**src/rtl/synth_result_collector.sv**
```systemverilog
// Capture stage for a synth_core result stream: show-ahead FIFO toward the
// consumer, plus a MISR signature, sample counter and sticky drop flag.
module synth_result_collector #(
  parameter int          DEPTH = 8,
  parameter logic [31:0] POLY  = 32'h04C11DB7,
  parameter int          CNT_W = 16
) (
  input  logic                     clk,
  input  logic                     rst,
  input  logic [31:0]              in_result,
  input  logic                     in_valid,
  input  logic                     sig_clear,
  output logic [31:0]              out_data,
  output logic                     out_valid,
  input  logic                     out_ready,
  output logic [$clog2(DEPTH):0]   level,
  output logic [31:0]              signature,
  output logic [CNT_W-1:0]         count,
  output logic                     overflow
);

  localparam int AW    = $clog2(DEPTH);
  localparam int LVL_W = AW + 1;

  logic [31:0]      mem_q [DEPTH];
  logic [AW-1:0]    wr_ptr_q, wr_ptr_d;
  logic [AW-1:0]    rd_ptr_q, rd_ptr_d;
  logic [LVL_W-1:0] level_q, level_d;
  logic [31:0]      sig_q, sig_d;
  logic [CNT_W-1:0] cnt_q, cnt_d;
  logic             ovf_q, ovf_d;

  logic        full;
  logic        push;
  logic        pop;
  logic        drop;
  logic [31:0] sig_next;

  assign full      = (level_q == LVL_W'(DEPTH));
  assign out_valid = (level_q != '0);
  assign pop       = out_valid & out_ready;
  // A full FIFO still accepts a sample when the head leaves the same cycle.
  assign push      = in_valid & (~full | pop);
  assign drop      = in_valid & full & ~pop;
  assign sig_next  = {sig_q[30:0], 1'b0} ^ (sig_q[31] ? POLY : 32'h0) ^ in_result;

  always_comb begin
    wr_ptr_d = wr_ptr_q;
    rd_ptr_d = rd_ptr_q;
    level_d  = level_q;
    sig_d    = sig_q;
    cnt_d    = cnt_q;
    ovf_d    = ovf_q;

    if (push) wr_ptr_d = wr_ptr_q + AW'(1);
    if (pop)  rd_ptr_d = rd_ptr_q + AW'(1);

    case ({push, pop})
      2'b10:   level_d = level_q + LVL_W'(1);
      2'b01:   level_d = level_q - LVL_W'(1);
      default: level_d = level_q;
    endcase

    // Clear wins over the same-cycle sample; the FIFO path is unaffected.
    if (sig_clear) begin
      sig_d = '0;
      cnt_d = '0;
      ovf_d = 1'b0;
    end else if (in_valid) begin
      sig_d = sig_next;
      if (cnt_q != '1) cnt_d = cnt_q + CNT_W'(1);
      if (drop)        ovf_d = 1'b1;
    end
  end

  always_ff @(posedge clk) begin
    if (rst) begin
      wr_ptr_q <= '0;
      rd_ptr_q <= '0;
      level_q  <= '0;
      sig_q    <= '0;
      cnt_q    <= '0;
      ovf_q    <= 1'b0;
    end else begin
      wr_ptr_q <= wr_ptr_d;
      rd_ptr_q <= rd_ptr_d;
      level_q  <= level_d;
      sig_q    <= sig_d;
      cnt_q    <= cnt_d;
      ovf_q    <= ovf_d;
    end
  end

  // Storage needs no reset: an empty FIFO masks the head to zero.
  always_ff @(posedge clk) begin
    if (push) mem_q[wr_ptr_q] <= in_result;
  end

  assign out_data  = out_valid ? mem_q[rd_ptr_q] : 32'h0;
  assign level     = level_q;
  assign signature = sig_q;
  assign count     = cnt_q;
  assign overflow  = ovf_q;

endmodule
```
**config.mk**
```make
export PLATFORM = ihp-sg13g2
export DESIGN_NAME = synth_result_collector
export DESIGN_NICKNAME = d
export VERILOG_FILES = /design/src/rtl/synth_result_collector.sv
export SDC_FILE = /design/constraint.sdc
export NUM_CORES = 1
export LEC_CHECK = 0
export BUFFER_PORTS_ARGS = -buffer_cell sg13g2_buf_4
export CAP_MARGIN = 10
export CORE_MARGIN = 20
export CORE_UTILIZATION = 50
export DETAILED_ROUTE_END_ITERATION = 10
export PLACE_DENSITY = 0.7
export SETUP_SLACK_MARGIN = 0.02
export SLEW_MARGIN = 10
export SYNTH_ARGS = -nofsm -noshare
export SYNTH_HDL_FRONTEND = slang
export SYNTH_SLANG_ARGS = --single-unit
```
**constraint.sdc**
```tcl
create_clock -name clk -period 3 [get_ports clk]
set_clock_uncertainty 0.1 [all_clocks]
set_input_delay 0.15 -clock clk [delete_from_list [all_inputs] [get_ports clk]]
set_output_delay 0.15 -clock clk [all_outputs]
set_load 0.01 [all_outputs]
```
==> metrics.md <==
| Metric | Value |
|---|---|
| Status | finished clean |
| Worst-path cell chain | buf_1 > or3_1 > nor2_2 > buf_1 > buf_1 > buf_1 > a21oi_1 > buf_4 |
| # setup viols final | 0 |
| Count of input and output buffers | 122 |
| Layout Cells excl Fill | ~1700 |
| Highest clock rate | 450 MHz |
| CP top delay family | buffers and inverters |
| Total CTS buffers | 49 |
| Share of the synthesized area in the top cell type | 55.1% |
| Mapped Avg Cell Area | ~25 um2 |
| Reg-to-Reg Start | level[0] |
| RSZ-0062 raised after global routing | no |
| DRT antenna net count | 0 |
| Layout cell share with drive strength beyond 1 | 10.9% |
| Largest net degree at the start of global routing | 9 |
| Worst Path Max Fanout | 8 |
| CP Capture Type | primary output |
| DRC viols | 0 |
| Sequential share of the synthesized area | 55.1% |
| Maximum vdd drop | between 2 and 3 mV |
| Startpoint types | register |
| Sequential Area | 15600 um2 |
| Slew at the pin closest to its max-slew limit | 0.900 ns |
| Worst slew margin | roughly 64% |
| Wirelength, routed | 50800 um |
| Ys Warns | 1 |
| CTS Root Cell | buf_8 |
| Clock latency on the worst-skew pair | ~0.3 ns |
| Leak pwr | between 1500 and 2000 nW |
| Initial DRC count | 301 |
| Fin Setup TNS | 0 ns |
| Die area | 77200 um2 |
| Syn-to-layout area delta | 19.2% |
| Clk buf depth | 3 |
| Arr. time, crit path | 1.97 ns |
| Max stage delay on crit path | 0.26 ns |
| Vias in the first global route | 10600 |
| Post-layout instance area | 33700 um2 |
| CTS tree | done |
| DRT Pass-1 Iters | 4 |
| Setup CP Type | register to primary output |
| Final hold violations | 0 |
| Hold path start | in_result[30] |
| Final #Nets | 1704 |
| Crit-path slowest cell | nor2_2 |
| Critical path launch point | level[1] |
| CP required | ~2.8 ns |
| Antenna Cells | 0 |
| Fin crit period | 2.22 ns |
| Last weighted congestion value of the routability-driven placer | 0.514 |
| Wirelength per Cell | 30.5 um |
| Post-Syn Area | about 28000 um2 |
| Max-cap viol count | 0 |
| First-pass GRT wire length | 77800 um |
| Worst path most repeated cell | buf_1 |
| HPWL Detailed | approximately 39000 um |
| Chip height | 278 um |
| Tap cell count | 0 |
| Placed inst area | about 31000 um2 |
| Top_reg_cell synth | dfrbpq_1 |
| Total number of vias | 9496 |
| H-tree depth | 3 |
| Top Ports | between 100 and 150 |
| DP Cell Count | 1600 |
| Most common cell in the synthesized netlist | dfrbpq_1 |
| Core region area | 55700 um2 |
| Die width | 278 um |
| Gr ovfl total | 0 |
| HP Class | primary input to register |
| Worst Path Buf+Inv | 5 |
| Post-synthesis cell count | 1151 |
| Initial core utilization | 50.8% |
| Clock transition at path regs | 0.03 ns |
| Total track usage | 8.67% |
| Multi-input gate area | 10700 um2 |
| Fill count | around 2700 |
| Unique masters post-synth | 35 |
| Post-synthesis register bit count | 318 |
| Post-CTS Setup Repair Bufs | 0 |
| Num rows | 62 |
| Pwr Density | 338 nW/um2 |
| Ranking of synthesized cells by area | dfrbpq_1 55%, mux2_1 17%, mux4_1 8.6% |
| Tcrit/Tclk final | 74.0% |
| Area leader, netlist | dfrbpq_1 |
| Clock sinks | around 320 |
| Commonest cells in the netlist | 318 x dfrbpq_1, 263 x mux2_1, 75 x nor2_1 |
| Pins over their fanout limit | 0 |
| Antenna violations before repair | 0 |
| Vias/cell | 5.70 |
| Max-slew violation count | 0 |
## tightest hold or removal path, cell delays in order
cell and delay, ns:
buf_4 0.06, xor2_1 0.06, nor2_1 0.07, nor3_1 0.06
## final timing paths
path | end | cells past startpoint | slack, ns
max | out_data[27] | 8 | 0.78
min | signature[30] | 4 | 0.03
max reg2reg | mem_q[3][8] | 5 | 0.99
min reg2reg | overflow | 2 | 0.21
## per-layer routing
metal   part of all wire (%)  track usage, %  vias to the layer above  routed length (um)
Metal5                0.0059               0                        -                   3
Metal4                   1.6          0.0112                        2                 795
Metal3                    47            14.7                      106               23800
Metal1                     -               -                     5085                   -
Metal2                    52            20.5                     4303               26200
## metrics by stage
step / hold WS (ns) / total power [W] / setup slack [ns] / utilization, %
2_1_floorplan: 0.195 / 0.00765 / 1.74 / -
3_5_place_dp: 0.209 / 0.00808 / 0.951 / 56.4
5_1_grt: 0.0254 / 0.0117 / 0.561 / 60.6
4_1_cts: 0.0118 / 0.0114 / 0.716 / 60.6
6_report: 0.0341 / 0.0114 / 0.779 / 60.6
3_3_place_gp: 0.208 / 0.00805 / 1.06 / 56.4
## sequential cells by signal, summed over array words and instances, names as in the netlist, named ones only
name and count:
signature 32, rd_ptr_q 3, wr_ptr_q 3, mem_q 256
count 16, level 4, overflow 1
## area by class of cell
type	instances	share of cell area [%]
inverters	13	0.215
clock inverters	1	0.0215
repair buffers	269	8.89
flip-flops and latches	318	46.2
multi-input cells	698	31.8
clock buffers	49	6.01
tie cells	318	6.84
## logic make-up after synthesis
kind of cell	after synthesis	share of synthesized area, %
buffers and inverters	134	6.96
AND/OR/NAND/NOR	249	7.57
AO/OA/AOI/OAI	74	2.42
multiplexers	327	25.5
XOR/XNOR	48	2.46
flip-flops	318	55.1
other	1	0.0257
## timing repair
action / in CTS / in global routing
hold buffers: 16 / 0
resized for setup: 0 / 0
endpoints found under the hold margin: 32 / 0
endpoints found under the setup margin: 0 / 0
## power breakdown
| group | switching (W) | internal, W | total [W] |
|---|---|---|---|
| Combinational | 0.000533 | 0.000744 | 0.00128 |
| Sequential | 0.000227 | 0.00654 | 0.00677 |
| Clock | 0.00118 | 0.00215 | 0.00334 |
## cell usage in the layout, fill, tap and decap left out, types with 9 or more instances in the layout
master	instances
nand2b_1	38
nand4_1	17
buf_16	40
buf_8	9
buf_1	125
mux4_1	64
dlygate4sd3_1	16
inv_1	12
xor2_1	21
dfrbpq_1	318
buf_4	123
nor2_1	75
nand2_1	39
tiehi	318
nor3_1	26
mux2_1	263
nand3_1	10
xnor2_1	27
nor2b_1	22
a21oi_1	62
Power figures use the tool's default switching activity.
